<file path="src/rtl/alu_op_sequencer_if.sv">
// Bundles the command, response and ALU-facing signals of the ALU operation sequencer.
// slave = sequencer view; master = control unit plus ALU view.
interface alu_op_sequencer_if #(
    parameter int WIDTH = 16,
    parameter int CNT_W = 4
);
    logic             cmd_valid;
    logic             cmd_ready;
    logic             cmd_mode;
    logic [3:0]       cmd_select;
    logic [WIDTH-1:0] cmd_a;
    logic [WIDTH-1:0] cmd_b;
    logic             cmd_carry;
    logic [CNT_W-1:0] cmd_repeat;
    logic             cmd_chain_carry;
    logic             cmd_stop_on_cmp;

    logic             alu_mode;
    logic [3:0]       alu_select;
    logic [WIDTH-1:0] alu_in_a;
    logic [WIDTH-1:0] alu_in_b;
    logic             alu_carry_in;
    logic [WIDTH-1:0] alu_out;
    logic             alu_carry_out;
    logic             alu_compare;

    logic             rsp_valid;
    logic             rsp_ready;
    logic [WIDTH-1:0] rsp_data;
    logic             rsp_carry;
    logic             rsp_compare;
    logic [CNT_W:0]   rsp_iters;

    modport master (
        output cmd_valid, cmd_mode, cmd_select, cmd_a, cmd_b, cmd_carry,
               cmd_repeat, cmd_chain_carry, cmd_stop_on_cmp,
        input  cmd_ready,
        input  alu_mode, alu_select, alu_in_a, alu_in_b, alu_carry_in,
        output alu_out, alu_carry_out, alu_compare,
        input  rsp_valid, rsp_data, rsp_carry, rsp_compare, rsp_iters,
        output rsp_ready
    );

    modport slave (
        input  cmd_valid, cmd_mode, cmd_select, cmd_a, cmd_b, cmd_carry,
               cmd_repeat, cmd_chain_carry, cmd_stop_on_cmp,
        output cmd_ready,
        output alu_mode, alu_select, alu_in_a, alu_in_b, alu_carry_in,
        input  alu_out, alu_carry_out, alu_compare,
        output rsp_valid, rsp_data, rsp_carry, rsp_compare, rsp_iters,
        input  rsp_ready
    );
endinterface

</file>
<file path="src/rtl/alu_op_sequencer.sv">
// Command-side initiator for the external combinational ALU: registers the operands,
// optionally iterates with feedback into operand A, and returns the final result.
//
// state | meaning
// IDLE  | cmd_ready=1, waiting for a command
// EXEC  | one ALU iteration per cycle, result sampled at the closing edge
// RESP  | rsp_valid=1, response held until rsp_ready
module alu_op_sequencer #(
    parameter int WIDTH = 16,
    parameter int CNT_W = 4
) (
    input logic              clk,
    input logic              rst_n,
    alu_op_sequencer_if.slave bus
);

    typedef enum logic [1:0] {
        IDLE = 2'd0,
        EXEC = 2'd1,
        RESP = 2'd2
    } state_t;

    state_t           state_q, state_d;

    logic             mode_q, mode_d;
    logic [3:0]       select_q, select_d;
    logic [WIDTH-1:0] in_a_q, in_a_d;
    logic [WIDTH-1:0] in_b_q, in_b_d;
    logic             carry_in_q, carry_in_d;
    logic             cmd_carry_q, cmd_carry_d;
    logic             chain_q, chain_d;
    logic             stop_q, stop_d;
    logic [CNT_W-1:0] remaining_q, remaining_d;
    logic [CNT_W:0]   iter_q, iter_d;

    logic             rsp_valid_q, rsp_valid_d;
    logic [WIDTH-1:0] rsp_data_q, rsp_data_d;
    logic             rsp_carry_q, rsp_carry_d;
    logic             rsp_compare_q, rsp_compare_d;
    logic [CNT_W:0]   rsp_iters_q, rsp_iters_d;

    logic             terminate;

    always_ff @(posedge clk) begin
        if (!rst_n) begin
            state_q       <= IDLE;
            mode_q        <= 1'b0;
            select_q      <= '0;
            in_a_q        <= '0;
            in_b_q        <= '0;
            carry_in_q    <= 1'b0;
            cmd_carry_q   <= 1'b0;
            chain_q       <= 1'b0;
            stop_q        <= 1'b0;
            remaining_q   <= '0;
            iter_q        <= '0;
            rsp_valid_q   <= 1'b0;
            rsp_data_q    <= '0;
            rsp_carry_q   <= 1'b0;
            rsp_compare_q <= 1'b0;
            rsp_iters_q   <= '0;
        end else begin
            state_q       <= state_d;
            mode_q        <= mode_d;
            select_q      <= select_d;
            in_a_q        <= in_a_d;
            in_b_q        <= in_b_d;
            carry_in_q    <= carry_in_d;
            cmd_carry_q   <= cmd_carry_d;
            chain_q       <= chain_d;
            stop_q        <= stop_d;
            remaining_q   <= remaining_d;
            iter_q        <= iter_d;
            rsp_valid_q   <= rsp_valid_d;
            rsp_data_q    <= rsp_data_d;
            rsp_carry_q   <= rsp_carry_d;
            rsp_compare_q <= rsp_compare_d;
            rsp_iters_q   <= rsp_iters_d;
        end
    end

    always_comb begin
        state_d       = state_q;
        mode_d        = mode_q;
        select_d      = select_q;
        in_a_d        = in_a_q;
        in_b_d        = in_b_q;
        carry_in_d    = carry_in_q;
        cmd_carry_d   = cmd_carry_q;
        chain_d       = chain_q;
        stop_d        = stop_q;
        remaining_d   = remaining_q;
        iter_d        = iter_q;
        rsp_valid_d   = rsp_valid_q;
        rsp_data_d    = rsp_data_q;
        rsp_carry_d   = rsp_carry_q;
        rsp_compare_d = rsp_compare_q;
        rsp_iters_d   = rsp_iters_q;

        // Early stop looks at the compare of the iteration currently on the ALU.
        terminate = (remaining_q == '0) || (stop_q && bus.alu_compare);

        case (state_q)
            IDLE: begin
                if (bus.cmd_valid) begin
                    mode_d      = bus.cmd_mode;
                    select_d    = bus.cmd_select;
                    in_a_d      = bus.cmd_a;
                    in_b_d      = bus.cmd_b;
                    carry_in_d  = bus.cmd_carry;
                    cmd_carry_d = bus.cmd_carry;
                    chain_d     = bus.cmd_chain_carry;
                    stop_d      = bus.cmd_stop_on_cmp;
                    remaining_d = bus.cmd_repeat;
                    iter_d      = '0;
                    state_d     = EXEC;
                end
            end
            EXEC: begin
                iter_d = iter_q + 1'b1;
                if (terminate) begin
                    rsp_valid_d   = 1'b1;
                    rsp_data_d    = bus.alu_out;
                    rsp_carry_d   = bus.alu_carry_out;
                    rsp_compare_d = bus.alu_compare;
                    rsp_iters_d   = iter_q + 1'b1;
                    state_d       = RESP;
                end else begin
                    in_a_d      = bus.alu_out;
                    carry_in_d  = chain_q ? bus.alu_carry_out : cmd_carry_q;
                    remaining_d = remaining_q - 1'b1;
                end
            end
            RESP: begin
                if (bus.rsp_ready) begin
                    rsp_valid_d = 1'b0;
                    state_d     = IDLE;
                end
            end
            default: begin
                state_d = IDLE;
            end
        endcase
    end

    assign bus.cmd_ready    = (state_q == IDLE);
    assign bus.alu_mode     = mode_q;
    assign bus.alu_select   = select_q;
    assign bus.alu_in_a     = in_a_q;
    assign bus.alu_in_b     = in_b_q;
    assign bus.alu_carry_in = carry_in_q;
    assign bus.rsp_valid    = rsp_valid_q;
    assign bus.rsp_data     = rsp_data_q;
    assign bus.rsp_carry    = rsp_carry_q;
    assign bus.rsp_compare  = rsp_compare_q;
    assign bus.rsp_iters    = rsp_iters_q;

endmodule

</file>
<file path="src/flat_wrapper.sv">
// flat-port wrapper written by rule: the top's interface ports become plain ports
module alu_op_sequencer_flat 
#(
    parameter int WIDTH = 16,
    parameter int CNT_W = 4
)
  (clk, rst_n, bus_cmd_valid, bus_cmd_mode, bus_cmd_select, bus_cmd_a, bus_cmd_b, bus_cmd_carry, bus_cmd_repeat, bus_cmd_chain_carry, bus_cmd_stop_on_cmp, bus_cmd_ready, bus_alu_mode, bus_alu_select, bus_alu_in_a, bus_alu_in_b, bus_alu_carry_in, bus_alu_out, bus_alu_carry_out, bus_alu_compare, bus_rsp_valid, bus_rsp_data, bus_rsp_carry, bus_rsp_compare, bus_rsp_iters, bus_rsp_ready);
  alu_op_sequencer_if #(.WIDTH(WIDTH), .CNT_W(CNT_W)) bus_i ();
  input logic clk;
  input logic rst_n;
  input wire logic [$bits(bus_i.cmd_valid)-1:0] bus_cmd_valid;
  input wire logic [$bits(bus_i.cmd_mode)-1:0] bus_cmd_mode;
  input wire logic [$bits(bus_i.cmd_select)-1:0] bus_cmd_select;
  input wire logic [$bits(bus_i.cmd_a)-1:0] bus_cmd_a;
  input wire logic [$bits(bus_i.cmd_b)-1:0] bus_cmd_b;
  input wire logic [$bits(bus_i.cmd_carry)-1:0] bus_cmd_carry;
  input wire logic [$bits(bus_i.cmd_repeat)-1:0] bus_cmd_repeat;
  input wire logic [$bits(bus_i.cmd_chain_carry)-1:0] bus_cmd_chain_carry;
  input wire logic [$bits(bus_i.cmd_stop_on_cmp)-1:0] bus_cmd_stop_on_cmp;
  output wire logic [$bits(bus_i.cmd_ready)-1:0] bus_cmd_ready;
  output wire logic [$bits(bus_i.alu_mode)-1:0] bus_alu_mode;
  output wire logic [$bits(bus_i.alu_select)-1:0] bus_alu_select;
  output wire logic [$bits(bus_i.alu_in_a)-1:0] bus_alu_in_a;
  output wire logic [$bits(bus_i.alu_in_b)-1:0] bus_alu_in_b;
  output wire logic [$bits(bus_i.alu_carry_in)-1:0] bus_alu_carry_in;
  input wire logic [$bits(bus_i.alu_out)-1:0] bus_alu_out;
  input wire logic [$bits(bus_i.alu_carry_out)-1:0] bus_alu_carry_out;
  input wire logic [$bits(bus_i.alu_compare)-1:0] bus_alu_compare;
  output wire logic [$bits(bus_i.rsp_valid)-1:0] bus_rsp_valid;
  output wire logic [$bits(bus_i.rsp_data)-1:0] bus_rsp_data;
  output wire logic [$bits(bus_i.rsp_carry)-1:0] bus_rsp_carry;
  output wire logic [$bits(bus_i.rsp_compare)-1:0] bus_rsp_compare;
  output wire logic [$bits(bus_i.rsp_iters)-1:0] bus_rsp_iters;
  input wire logic [$bits(bus_i.rsp_ready)-1:0] bus_rsp_ready;
  assign bus_i.cmd_valid = bus_cmd_valid;
  assign bus_i.cmd_mode = bus_cmd_mode;
  assign bus_i.cmd_select = bus_cmd_select;
  assign bus_i.cmd_a = bus_cmd_a;
  assign bus_i.cmd_b = bus_cmd_b;
  assign bus_i.cmd_carry = bus_cmd_carry;
  assign bus_i.cmd_repeat = bus_cmd_repeat;
  assign bus_i.cmd_chain_carry = bus_cmd_chain_carry;
  assign bus_i.cmd_stop_on_cmp = bus_cmd_stop_on_cmp;
  assign bus_cmd_ready = bus_i.cmd_ready;
  assign bus_alu_mode = bus_i.alu_mode;
  assign bus_alu_select = bus_i.alu_select;
  assign bus_alu_in_a = bus_i.alu_in_a;
  assign bus_alu_in_b = bus_i.alu_in_b;
  assign bus_alu_carry_in = bus_i.alu_carry_in;
  assign bus_i.alu_out = bus_alu_out;
  assign bus_i.alu_carry_out = bus_alu_carry_out;
  assign bus_i.alu_compare = bus_alu_compare;
  assign bus_rsp_valid = bus_i.rsp_valid;
  assign bus_rsp_data = bus_i.rsp_data;
  assign bus_rsp_carry = bus_i.rsp_carry;
  assign bus_rsp_compare = bus_i.rsp_compare;
  assign bus_rsp_iters = bus_i.rsp_iters;
  assign bus_i.rsp_ready = bus_rsp_ready;
  alu_op_sequencer #(.WIDTH(WIDTH), .CNT_W(CNT_W)) u_core (.clk(clk), .rst_n(rst_n), .bus(bus_i));
endmodule
</file>
<file path="config.mk">
export PLATFORM = ihp-sg13g2
export DESIGN_NAME = alu_op_sequencer_flat
export DESIGN_NICKNAME = d
export VERILOG_FILES = /design/src/rtl/alu_op_sequencer_if.sv /design/src/rtl/alu_op_sequencer.sv /design/src/flat_wrapper.sv
export SDC_FILE = /design/constraint.sdc
export NUM_CORES = 1
export LEC_CHECK = 0
export BUFFER_PORTS_ARGS = -buffer_cell sg13g2_buf_2
export CELL_PAD_IN_SITES_DETAIL_PLACEMENT = 1
export CELL_PAD_IN_SITES_GLOBAL_PLACEMENT = 1
export CORE_ASPECT_RATIO = 1.75
export CORE_MARGIN = 24
export CORE_UTILIZATION = 44
export DETAILED_ROUTE_END_ITERATION = 7
export PLACE_DENSITY = 0.95
export SKIP_CTS_REPAIR_TIMING = 1
export SLEW_MARGIN = 20
export SYNTH_ARGS = -nofsm -noshare
export SYNTH_HDL_FRONTEND = slang
export SYNTH_SLANG_ARGS = --single-unit
</file>
<file path="constraint.sdc">
create_clock -name clk -period 2 [get_ports clk]
set_input_delay 0.2 -clock clk [delete_from_list [all_inputs] [get_ports clk]]
set_output_delay 0.2 -clock clk [all_outputs]
set_load 0.005 [all_outputs]
</file>
# Word level (Yosys, flattened, before mapping)
# Index checks and enable logic that the tools add are counted.
# Widths: inputs -> output; s select.
[word_totals]
wordCells = 55
out_inout_bits = 63
ram_bits = 0
register_bits = 76
input_bits = 66
rom_bits = 0
latchBits = 0
mem_count = 0
[classes]
n_mul = 0
shift = 0
n_addsub = 2
bitwise = 0
mux = 19
reduce_logical = 12
order_cmp = 0
n_div = 0
n_eq_ne = 6
[op_table]
columns = ["cell", "n"]
rows = [
  ["$mux 16", 2],
  ["$pmux 16 s2", 1],
  ["$pmux 5 s2", 1],
  ["$reduce_and 3->1", 3],
  ["$mux 4", 2],
  ["$pmux 4 s2", 1],
  ["$mux 2", 3],
  ["$ne 2x2->1 const B", 3],
  ["$pmux 2 s3", 1],
  ["$reduce_and 2->1", 3],
  ["$add 5x1->5 const B", 1],
  ["$mux 1", 5],
  ["$mux 5", 1],
  ["$logic_not 4->1", 1],
  ["$pmux 1 s2", 2],
  ["$reduce_bool 2->1", 2],
  ["$sub 4x1->4 const B", 1],
  ["$eq 2x1->1 const B", 1],
  ["$eq 2x2->1 const B", 1],
  ["$logic_not 2->1", 1],
  ["$ne 2x1->1 const B", 1],
  ["$logic_and 1x1->1", 1],
  ["$logic_or 1x1->1", 1],
]

# Depth between registers and ports, before layout
# Gate-level depths: netlist of the first run.
[depth]
ltp_word = 4
mapped_depth = 8
ltp_nobuf = 4

# Least setup slack after synthesis of the first run
# Ideal clock, no wire load.
[synth_timing]
kind = "reg-to-reg"
start = "register u_core.state_q[1]"
end = "register u_core.remaining_q[2]"
setup_ps = 117
path_stages_with_launch = 9
required_time_ps = 1883
setup_slack_ps = 960
t_arrival_ps = 923
synth_period_minus_slack_ps = 1040
path_buffers = 4
cell_sequence = "dfrbpq_1 > buf_8 > nand2b_1 > buf_4 > or3_1 > buf_4 > buf_8 > a221oi_1 > a21o_1"
[synth_between]
elab_chain_len = 3
elab_cells_between_ends = 7
classes_between = "eq/ne (3); mux (1); reduce/logical (3)"
[synth_rtl]
columns = ["element", "line_no", "rtl"]
rows = [
  ["start, declared", "alu_op_sequencer.sv:23", "state_t state_q, state_d;"],
  ["start signal, assigned", "alu_op_sequencer.sv:63", "state_q <= state_d;"],
  ["$eq 2x1->1 or $logic_not 2->1 (tied branches)", "alu_op_sequencer.sv:103", "case (state_q)"],
  ["$ne 2x2->1 (no source line) or $reduce_bool 2->1 (tied branches)", "--", ""],
  ["$reduce_and 3->1 (no source line)", "--", ""],
  ["end signal, assigned", "alu_op_sequencer.sv:72", "remaining_q <= remaining_d;"],
  ["end, declared", "alu_op_sequencer.sv:33", "logic [CNT_W-1:0] remaining_q, remaining_d;"],
]
# Several ways; a longest one is shown, not always the timed one.
# A chain may end at the register's enable or synchronous reset.

# Worst setup path after layout of the first run
[layout_timing]
start = "register u_core.remaining_q[0]"
end = "register u_core.rsp_iters_q[2], in the netlist u_core.bus.rsp_iters[2]"
[layout_between]
elab_chain_len = 3
[layout_rtl]
columns = ["element", "line_no", "rtl"]
rows = [
  ["$logic_not 4->1", "alu_op_sequencer.sv:101", "terminate = (remaining_q == '0) || (stop_q && bus.alu_compare);"],
  ["$logic_or 1x1->1", "alu_op_sequencer.sv:101", ""],
  ["$reduce_and 2->1 (no source line)", "--", ""],
  ["end signal, assigned", "alu_op_sequencer.sv:78", "rsp_iters_q <= rsp_iters_d;"],
  ["end, declared", "alu_op_sequencer.sv:40", "logic [CNT_W:0] rsp_iters_q, rsp_iters_d;"],
]
# Every way passes these cells.

==> metrics.yaml, run 1 <==
setup_path:
  critPathLaunchType: "flip-flop"
  reg2reg_to: "u_core.bus.rsp_iters[2]$_SDFFE_PN0P_"
  reg2reg_depth: 6
  end_kind: "flip-flop"
  critPathCapture: "u_core.bus.rsp_iters[2]$_SDFFE_PN0P_"
  cp-startpoint: "u_core.remaining_q[0]$_SDFFE_PN0P_"
  cp.required_ns: 2.15
  cp_max_fo: 8
  regToRegSetupSlack_ns: 0.55
  critical_path_class: "reg -> reg"
  arrival_ns: 1.60
  r2r_start: "u_core.remaining_q[0]$_SDFFE_PN0P_"
floorplan:
  taps: 0
  die_area_mm2: 0.0300
  core_mm2: 0.0149
  die_height_um: 212
  row_count: 42
  ioPinCount: 129
  start_util_pct: 45.5
  dieWidth_um: 142
routing:
  dr.pass1.iters: 4
  drc: 0
  num_vias: 3391
  ant_nets: 0
  first_iter_violations: 151
  routed_wirelength_mm: 18.2
  vias_per_cell: 5.57
  post_drt_wl_per_cell_um: 29.9
synthesis:
  avgSynthCellArea_um2: 17.9
  syn_inst: 378
  yosysTopAreaCell: "dfrbpq_1"
  synthesis.area_mm2: 0.00676
  yosysWarnings: 1
  ys_top_cells_by_area: "dfrbpq_1 55%, nand2_1 6.2%, mux2_1 6.2%, and2_1 5.2%, nor3_1 5.0%"
  ys_seq_area_share_pct: 55.1
  ys_seq_elements: 76
  yosys-top-cells-count: "76 x dfrbpq_1, 58 x nand2_1, 39 x and2_1, 37 x nor3_1, 30 x a21oi_1"
  yosysTopAreaCellShare_pct: 55.1
  ys_types: 29
  synth.most_common_cell: "dfrbpq_1"
  synth_ff_type: "dfrbpq_1"
grt:
  grt_pass1_vias: 3577
  grt_first_pass_wirelength_mm: 27.1
  grt_overflow_total: 0
  antenna_found_initial: 0
  grt_max_degree: 17
  grt_usage_pct: 8.52
place:
  post-dp-hpwl_mm: 15.2
  portBuffers: 128
  gp_congestion: 0.580
  placed_area_mm2: 0.00841
run:
  maxCapViolCount: 0
finish:
  fillers: 980
  final_area_mm2: 0.00918
  regArea_mm2: 0.00372
  multi_input_area_mm2: 0.00266
  drive_gt1_share_pct: 24.6
  fin_util_pct: 61.8
  syn_to_final_growth_pct: 35.9
  fin_nets: 673
  antenna_cells: 0
clock_tree:
  clock_sinks: 76
  cts_buffers: 17
  cts_tree: "done"
  clk_path_buf_depth: 2
  path_clk_slew_ns: 0.03
  worstSkewPairLatency_ns: 0.30
  htree_num_levels: 4
  cts_root_buf: "buf_8"
timing:
  slew-limit-headroom_pct: 83.1
  fmax_mhz: 689
  hold_viol: 0
  min_period_ns: 1.45
  setup-tns-final_ns: 0
  finalMaxSlewViolations: 0
  worst_clock_skew_ns: 0.00704
  holdWs_ns: 0.0734
  worstMarginPinSlew_ns: 0.423
  setup_viol: 0
  period_share_pct: 72.6
  grt_setup_unrepaired: "false"
  drv_fanout: 1
power_and_ir_drop:
  irDropWorstVdd_mv: 4.23
  powerDensity_mw_per_mm2: 508
  p_leak_nw: 350
status:
  violations: "fanout limit"
  status: "finished with violations"
hold_path:
  hp-class: "in -> reg"
-- cell type report --
type / count / area share (%)
Clock buffer: 17 / 8.16
Clock inverter: 4 / 0.237
Inverter: 4 / 0.237
Multi-Input combinational cell: 264 / 29.0
Sequential cell: 76 / 40.5
Tie cell: 76 / 6.01
Timing Repair Buffer: 168 / 15.8
-- worst max-delay path, cell delays in order (launching register included) --
cell and delay [ns]:
dfrbpq_1 0.23, nor4_2 0.25, o21ai_1 0.29, buf_1 0.19, buf_2 0.14, nor2b_1 0.09, nor3_1 0.12
-- metal layers --
layer / global-route usage, % / vias up / routed length, µm / share of wire, %
Metal1: - / 1760 / - / -
Metal2: 23.8 / 1565 / 10700 / 59
Metal3: 11.4 / 66 / 7050 / 39
Metal4: 0.245 / 0 / 386 / 2.1
Metal5: 0 / - / 0 / 0
-- how the worst min path moves through the flow --
| stage | start | to | slack (ns) | cells after the start |
|---|---|---|---|---|
| after floorplan | u_core.stop_q$_SDFFE_PN0P_ | u_core.stop_q$_SDFFE_PN0P_ | 0.28 | 2 |
| after global placement | u_core.bus.alu_in_b[4]$_SDFFE_PN0P_ | u_core.bus.alu_in_b[4]$_SDFFE_PN0P_ | 0.29 | 2 |
| after detailed placement | u_core.bus.alu_in_b[0]$_SDFFE_PN0P_ | u_core.bus.alu_in_b[0]$_SDFFE_PN0P_ | 0.29 | 2 |
| after CTS | bus_rsp_ready | u_core.bus.rsp_valid$_SDFFE_PN0P_ | 0.06 | 2 |
| after global routing | bus_cmd_b[0] | u_core.bus.alu_in_b[0]$_SDFFE_PN0P_ | 0.05 | 3 |
| final | bus_rsp_ready | u_core.bus.rsp_valid$_SDFFE_PN0P_ | 0.07 | 2 |
-- flip-flops by register name (all words and copies together), names as in the netlist --
signal,flops
u_core.cmd_carry_q,1
u_core.bus.alu_in_b,16
u_core.state_q,2
u_core.remaining_q,4
u_core.bus.rsp_valid,1
u_core.bus.alu_in_a,16
u_core.bus.alu_carry_in,1
u_core.stop_q,1
u_core.bus.alu_select,4
u_core.iter_q,5
u_core.chain_q,1
u_core.bus.rsp_carry,1
u_core.bus.rsp_iters,5
u_core.bus.rsp_compare,1
u_core.bus.alu_mode,1
u_core.bus.rsp_data,16
-- report_power, final --
part           total, mW  internal (mW)  switching, mW
Clock               1.71           1.20          0.508
Combinational      0.622          0.288          0.334
Sequential          2.33           2.27         0.0648
Total               4.66           3.76          0.908
-- cell usage in the layout, fill, tap and decap left out, types with 8 or more instances in the layout --
| cell type | count |
|---|---|
| a221oi_1 | 21 |
| buf_2 | 130 |
| nor2_1 | 15 |
| inv_1 | 8 |
| buf_1 | 38 |
| o21ai_1 | 11 |
| nor3_1 | 37 |
| tiehi | 76 |
| and2_1 | 39 |
| a21oi_1 | 30 |
| buf_16 | 16 |
| nand2_1 | 58 |
| mux2_1 | 23 |
| dfrbpq_1 | 76 |
-- cell families (layout without fill, tap and decap cells) --
group | Yosys count | in the layout | share of synthesized area [%]
compound gates | 69 | 69 | 11.2
other cells | 1 | 76 | 0.107
mux | 23 | 23 | 6.17
xor+xnor | 3 | 3 | 0.644
simple gates | 169 | 169 | 21.3
flops | 76 | 76 | 55.1
buf+inv | 37 | 193 | 5.45
-- per-stage QoR --
| stage | instances | power (mW) | setup slack, ns |
|---|---|---|---|
| after floorplan | 453 | 2.71 | 0.960 |
| after global placement | 588 | 2.93 | 0.615 |
| after detailed placement | 588 | 2.97 | 0.542 |
| after CTS | 609 | 4.69 | 0.560 |
| after global routing | 609 | 4.83 | 0.449 |
| final | 609 | 4.66 | 0.549 |
(Power assumes the default switching activity.)
==> run 2: changes to the inputs <==
- ABC_AREA: default -> 1
- CORE_UTILIZATION: 44 -> 37
- PLACE_DENSITY: 0.95 -> 0.87
- clock period: 2 -> 1.3 ns (I/O delays scaled with it)
==> metrics.yaml, run 2 <==
status:
  status: "finished with violations"  # unchanged
  violations: "fanout limit"  # unchanged
hold_path:
  hp-class: "in -> reg"  # unchanged
synthesis:
  ys_types: 23  # was 29
  ys_top_cells_by_area: "dfrbpq_1 55%, a21oi_1 7.4%, nor3_2 6.3%, nor2b_1 5.0%, nor2_1 4.8%"  # was dfrbpq_1 55%, nand2_1 6.2%, mux2_1 6.2%, and2_1 5.2%, nor3_1 5.0%
  avgSynthCellArea_um2: 16.9  # was 17.9 µm²
  yosysTopAreaCell: "dfrbpq_1"  # unchanged
  ys_seq_area_share_pct: 54.9  # was 55.1%
  ys_seq_elements: 76  # unchanged
  yosysTopAreaCellShare_pct: 54.9  # was 55.1%
  synthesis.area_mm2: 0.00678  # was 0.00676 mm²
  syn_inst: 401  # was 378
  yosysWarnings: 1  # unchanged
  yosys-top-cells-count: "76 x dfrbpq_1, 55 x a21oi_1, 45 x nor2_1, 37 x nor2b_1, 31 x inv_1"  # was 76 x dfrbpq_1, 58 x nand2_1, 39 x and2_1, 37 x nor3_1, 30 x a21oi_1
  synth_ff_type: "dfrbpq_1"  # unchanged
  synth.most_common_cell: "dfrbpq_1"  # unchanged
timing:
  period_share_pct: 92.7  # was 72.6%
  hold_viol: 0  # unchanged
  drv_fanout: 1  # unchanged
  finalMaxSlewViolations: 0  # unchanged
  setup_slack_ns: 0.0952  # was 0.549 ns
  worstMarginPinSlew_ns: 0.303  # was 0.423 ns
  setup_viol: 0  # unchanged
  setup-tns-final_ns: 0  # unchanged
  slew-limit-headroom_pct: 87.9  # was 83.1%
  min_period_ns: 1.20  # was 1.45 ns
  worst_clock_skew_ns: 0.00556  # was 0.00704 ns
  fmax_mhz: 830  # was 689 MHz
floorplan:
  start_util_pct: 38.1  # was 45.5%
  dieWidth_um: 150  # was 142 µm
  ioPinCount: 129  # unchanged
  taps: 0  # unchanged
  core_mm2: 0.0178  # was 0.0149 mm²
  row_count: 46  # was 42
  die_height_um: 227  # was 212 µm
  die_area_mm2: 0.0341  # was 0.0300 mm²
routing:
  post_drt_wl_per_cell_um: 26.7  # was 29.9 µm
  metal2_length_mm: 9.48  # was 10.7 mm
  dr_wl_metal3_mm: 7.66  # was 7.05 mm
  dr.pass1.iters: 4  # unchanged
  drc: 0  # unchanged
  routed.top_layer: "Metal4"  # unchanged
  ant_nets: 0  # unchanged
  routed_wirelength_mm: 17.4  # was 18.2 mm
  num_vias: 3264  # was 3391
  vias_per_cell: 5.02  # was 5.57
  first_iter_violations: 103  # was 151
  metal4_length_um: 216  # was 386 µm
setup_path:
  end_kind: "flip-flop"  # unchanged
  critPathLaunchType: "flip-flop"  # unchanged
  critical_path_class: "reg -> reg"  # unchanged
  arrival_ns: 1.38  # was 1.60 ns
  cp.required_ns: 1.47  # was 2.15 ns
  cp_max_fo: 8  # unchanged
grt:
  grt_max_degree: 17  # unchanged
  grt_overflow_total: 0  # unchanged
  grt_first_pass_wirelength_mm: 26.1  # was 27.1 mm
  grt_usage_pct: 7.06  # was 8.52%
  antenna_found_initial: 0  # unchanged
  grt_pass1_vias: 3652  # was 3577
place:
  place_ws_ns: 0.0390  # was 0.542 ns
  gp_congestion: 0.563  # was 0.580
  portBuffers: 128  # unchanged
  dp_cells: 628  # was 588
  post-dp-hpwl_mm: 14.5  # was 15.2 mm
finish:
  syn_to_final_growth_pct: 38.0  # was 35.9%
  layout_commonest_cell: "buf_2"  # unchanged
  fin_util_pct: 52.6  # was 61.8%
  antenna_cells: 0  # unchanged
  drive_gt1_share_pct: 32.0  # was 24.6%
  fin_nets: 714  # was 673
  final_cell_mix: "136 x buf_2, 76 x dfrbpq_1, 76 x tiehi, 55 x a21oi_1, 45 x nor2_1"  # was 130 x buf_2, 76 x dfrbpq_1, 76 x tiehi, 58 x nand2_1, 39 x and2_1
  fin_cells: 650  # was 609
clock_tree:
  htree_num_levels: 4  # unchanged
  path_clk_slew_ns: 0.03  # about the same
  clock_sinks: 76  # unchanged
  cts_buffers: 17  # unchanged
  cts_root_buf: "buf_8"  # unchanged
  clk_path_buf_depth: 2  # unchanged
  worstSkewPairLatency_ns: 0.29  # was 0.30 ns
  cts_tree: "done"  # unchanged
power_and_ir_drop:
  p_leak_nw: 517  # was 350 nW
  irDropWorstVdd_mv: 5.73  # was 4.23 mV
  powerDensity_mw_per_mm2: 787  # was 508 mW/mm²
  power_mw: 7.36  # was 4.66 mW
run:
  maxCapViolCount: 0  # unchanged
-- run 2: critical path, stage by stage, from the launching register on --
cell and delay (ns):
dfrbpq_1 0.22, nor2_2 0.10, nand3_1 0.15, a21oi_2 0.21, inv_4 0.13, buf_4 0.14, nor2_1 0.08, nor3_1 0.05
-- run 2: power breakdown --
part | switching [mW] | internal [mW]
Combinational | 0.609 | 0.462
Clock | 0.783 | 1.85
Sequential | 0.106 | 3.55
Total | 1.50 | 5.86
-- run 2: final timing paths --
check,start,endpoint,slack (ns),cells after the start
setup reg to reg,u_core.remaining_q[0]$_SDFFE_PN0P_,u_core.bus.rsp_data[10]$_SDFFE_PN0P_,0.1,7
setup / recovery,u_core.remaining_q[0]$_SDFFE_PN0P_,u_core.bus.rsp_data[10]$_SDFFE_PN0P_,0.1,7
hold reg to reg,u_core.bus.alu_in_b[15]$_SDFFE_PN0P_,u_core.bus.alu_in_b[15]$_SDFFE_PN0P_,0.28,2
hold / removal,bus_alu_compare,u_core.bus.rsp_compare$_SDFFE_PN0P_,0.01,3
-- run 2: cells by family after synthesis --
| logic type | after synthesis | synth area share (%) |
|---|---|---|
| compound gates | 87 | 11.8 |
| other cells | 1 | 0.107 |
| flops | 76 | 54.9 |
| xor+xnor | 6 | 1.29 |
| buf+inv | 60 | 7.44 |
| simple gates | 171 | 24.5 |
-- run 2: per-layer routing --
metal	global-route usage, %	vias to the layer above
Metal4	0.199	0
Metal1	-	1781
Metal5	0	-
Metal2	17.7	1449
Metal3	11.0	34
-- run 2: final cells by class --
class	count	area (µm²)
Fill cell	1251	8420
Clock inverter	4	21.8
Tie cell	76	552
Sequential cell	76	3720
Clock buffer	17	749
Timing Repair Buffer	178	1560
Multi-Input combinational cell	264	2540
Inverter	35	205
-- run 2: metrics by stage --
step | cell area, µm² | hold WS [ns]
2_1_floorplan | 7320 | 0.230
3_3_place_gp | 8550 | 0.274
3_5_place_dp | 8560 | 0.278
4_1_cts | 9330 | 0.00916
5_1_grt | 9360 | 0.00606
6_report | 9360 | 0.0136
==> run 3: changes to the inputs <==
- CORE_MARGIN: 24 -> 22
==> metrics.yaml, run 3 (synthesized netlist as in run 2, its figures left out) <==
setup_path:
  reg2reg_to: "u_core.bus.alu_in_a[10]$_SDFFE_PN0P_"  # was u_core.bus.rsp_data[10]$_SDFFE_PN0P_
  regToRegSetupSlack_ns: 0.08  # was 0.1 ns
  cp_common_cell: "nand3_1"
  cp_max_fo: 6  # was 8
  cp-startpoint: "u_core.remaining_q[0]$_SDFFE_PN0P_"  # unchanged
  arrival_ns: 1.39  # was 1.38 ns
  end_kind: "flip-flop"  # unchanged
  cpPeakStageDelay_ns: 0.21  # was 0.22 ns
  critPathLaunchType: "flip-flop"  # unchanged
  r2r_start: "u_core.remaining_q[0]$_SDFFE_PN0P_"  # unchanged
  cp.required_ns: 1.47  # about the same
  crit_chain: "nor2_2 -> nand3_1 -> nand3_1 -> nand2_2 -> buf_2 -> buf_1 -> nor2_1 -> nor3_2"  # was nor2_2 -> nand3_1 -> a21oi_2 -> inv_4 -> buf_4 -> nor2_1 -> nor3_1
  reg2reg_depth: 8  # was 7
  crit_slowest_cell: "dfrbpq_1"  # unchanged
  critical_path_class: "reg -> reg"  # unchanged
place:
  gp_congestion: 0.587  # was 0.563
  placed_area_mm2: 0.00850  # was 0.00856 mm²
  place_ws_ns: 0.0539  # was 0.0390 ns
  portBuffers: 128  # unchanged
  post-dp-hpwl_mm: 14.2  # was 14.5 mm
  dp_cells: 622  # was 628
finish:
  fin_nets: 713  # was 714
  fin_util_pct: 51.8  # was 52.6%
  layout_commonest_cell: "buf_2"  # unchanged
  antenna_cells: 0  # unchanged
  final_cell_mix: "140 x buf_2, 76 x dfrbpq_1, 76 x tiehi, 55 x a21oi_1, 45 x nor2_1"  # was 136 x buf_2, 76 x dfrbpq_1, 76 x tiehi, 55 x a21oi_1, 45 x nor2_1
  drive_gt1_share_pct: 32.4  # was 32.0%
  final_area_mm2: 0.00936  # about the same
  fin_cells: 649  # was 650
  syn_to_final_growth_pct: 38.1  # was 38.0%
clock_tree:
  clk_path_buf_depth: 2  # unchanged
  worstSkewPairLatency_ns: 0.30  # was 0.29 ns
  htree_num_levels: 4  # unchanged
  cts_buffers: 17  # unchanged
  path_clk_slew_ns: 0.03  # about the same
  cts_tree: "done"  # unchanged
  cts_root_buf: "buf_8"  # unchanged
  clock_sinks: 76  # unchanged
routing:
  drc: 0  # unchanged
  num_vias: 3297  # was 3264
  routed_wirelength_mm: 17.2  # was 17.4 mm
  dr.pass1.iters: 4  # unchanged
  ant_nets: 0  # unchanged
  metal2_length_mm: 9.68  # was 9.48 mm
  metal4_length_um: 194  # was 216 µm
  first_iter_violations: 157  # was 103
  vias_per_cell: 5.08  # was 5.02
  post_drt_wl_per_cell_um: 26.5  # was 26.7 µm
  dr_wl_metal3_mm: 7.31  # was 7.66 mm
timing:
  drv_fanout: 1  # unchanged
  fmax_mhz: 820  # was 830 MHz
  slew-limit-headroom_pct: 90.3  # was 87.9%
  min_period_ns: 1.22  # was 1.20 ns
  hold_viol: 0  # unchanged
  period_share_pct: 93.8  # was 92.7%
  worstMarginPinSlew_ns: 0.243  # was 0.303 ns
  setup_slack_ns: 0.0810  # was 0.0952 ns
  holdWs_ns: 0.0255  # was 0.0136 ns
  setup_viol: 0  # unchanged
  worst_clock_skew_ns: 0.00748  # was 0.00556 ns
  setup-tns-final_ns: 0  # unchanged
  finalMaxSlewViolations: 0  # unchanged
grt:
  grt_overflow_total: 0  # unchanged
  grt_first_pass_wirelength_mm: 26.1  # about the same
  grt_max_degree: 17  # unchanged
  grt_usage_pct: 7.38  # was 7.06%
  antenna_found_initial: 0  # unchanged
  grt_pass1_vias: 3596  # was 3652
run:
  maxCapViolCount: 0  # unchanged
hold_path:
  hold_path.startpoint: "bus_alu_out[14]"  # was bus_alu_compare
  hp-class: "in -> reg"  # unchanged
  hold_depth: 3  # unchanged
  holdPathEnd: "u_core.bus.rsp_data[14]$_SDFFE_PN0P_"  # was u_core.bus.rsp_compare$_SDFFE_PN0P_
floorplan:
  die_height_um: 223  # was 227 µm
  start_util_pct: 37.5  # was 38.1%
  row_count: 47  # was 46
  taps: 0  # unchanged
  ioPinCount: 129  # unchanged
  core_mm2: 0.0181  # was 0.0178 mm²
  dieWidth_um: 146  # was 150 µm
  die_area_mm2: 0.0326  # was 0.0341 mm²
status:
  status: "finished with violations"  # unchanged
  violations: "fanout limit"  # unchanged
power_and_ir_drop:
  irDropWorstVdd_mv: 9.96  # was 5.73 mV
  power_mw: 7.35  # was 7.36 mW
  p_leak_nw: 534  # was 517 nW
  powerDensity_mw_per_mm2: 785  # was 787 mW/mm²
-- run 3: changes by cell type in the layout (fill, tap and decap cells not counted) --
cell / previous run / this run
dlygate4sd3_1: 1 / 3
buf_1: 39 / 34
buf_2: 136 / 140
buf_4: 2 / 0
-- run 3: metal layers --
| layer | GRT usage, % | up-vias | part of all wire [%] |
|---|---|---|---|
| Metal1 | - | 1785 | - |
| Metal2 | 20.0 | 1467 | 56 |
| Metal3 | 10.8 | 45 | 43 |
| Metal4 | 0 | 0 | 1.1 |
| Metal5 | 0 | - | 0 |
-- run 3: worst max-delay path by stage --
| stage | slack, ns | depth (start not counted) | to |
|---|---|---|---|
| 6_report | 0.08 | 8 | u_core.bus.alu_in_a[10]$_SDFFE_PN0P_ |
| 5_1_grt | -0.003 | 7 | u_core.bus.alu_in_a[15]$_SDFFE_PN0P_ |
| 3_5_place_dp | 0.05 | 8 | u_core.bus.alu_in_a[8]$_SDFFE_PN0P_ |
| 2_1_floorplan | 0.29 | 6 | u_core.bus.rsp_data[15]$_SDFFE_PN0P_ |
| 3_3_place_gp | 0.10 | 8 | u_core.bus.alu_in_a[8]$_SDFFE_PN0P_ |
| 4_1_cts | 0.04 | 8 | u_core.bus.alu_in_a[13]$_SDFFE_PN0P_ |
-- run 3: final cells by class --
| class | count | area (µm²) |
|---|---|---|
| Clock buffer | 17 | 749 |
| Clock inverter | 4 | 21.8 |
| Fill cell | 1276 | 8720 |
| Inverter | 35 | 205 |
| Multi-Input combinational cell | 264 | 2540 |
| Sequential cell | 76 | 3720 |
| Tie cell | 76 | 552 |
| Timing Repair Buffer | 177 | 1570 |
-- run 3: where the power goes --
group	switching [mW]	internal (mW)
Clock	0.774	1.85
Sequential	0.110	3.55
Combinational	0.604	0.462
Total	1.49	5.86
-- run 3: critical path: cells and delay by family, from the launching register on --
family | cells | cell delay, ns
DFF | 1 | 0.21
and+or+nand+nor | 6 | 0.68
buffers and inverters | 2 | 0.22
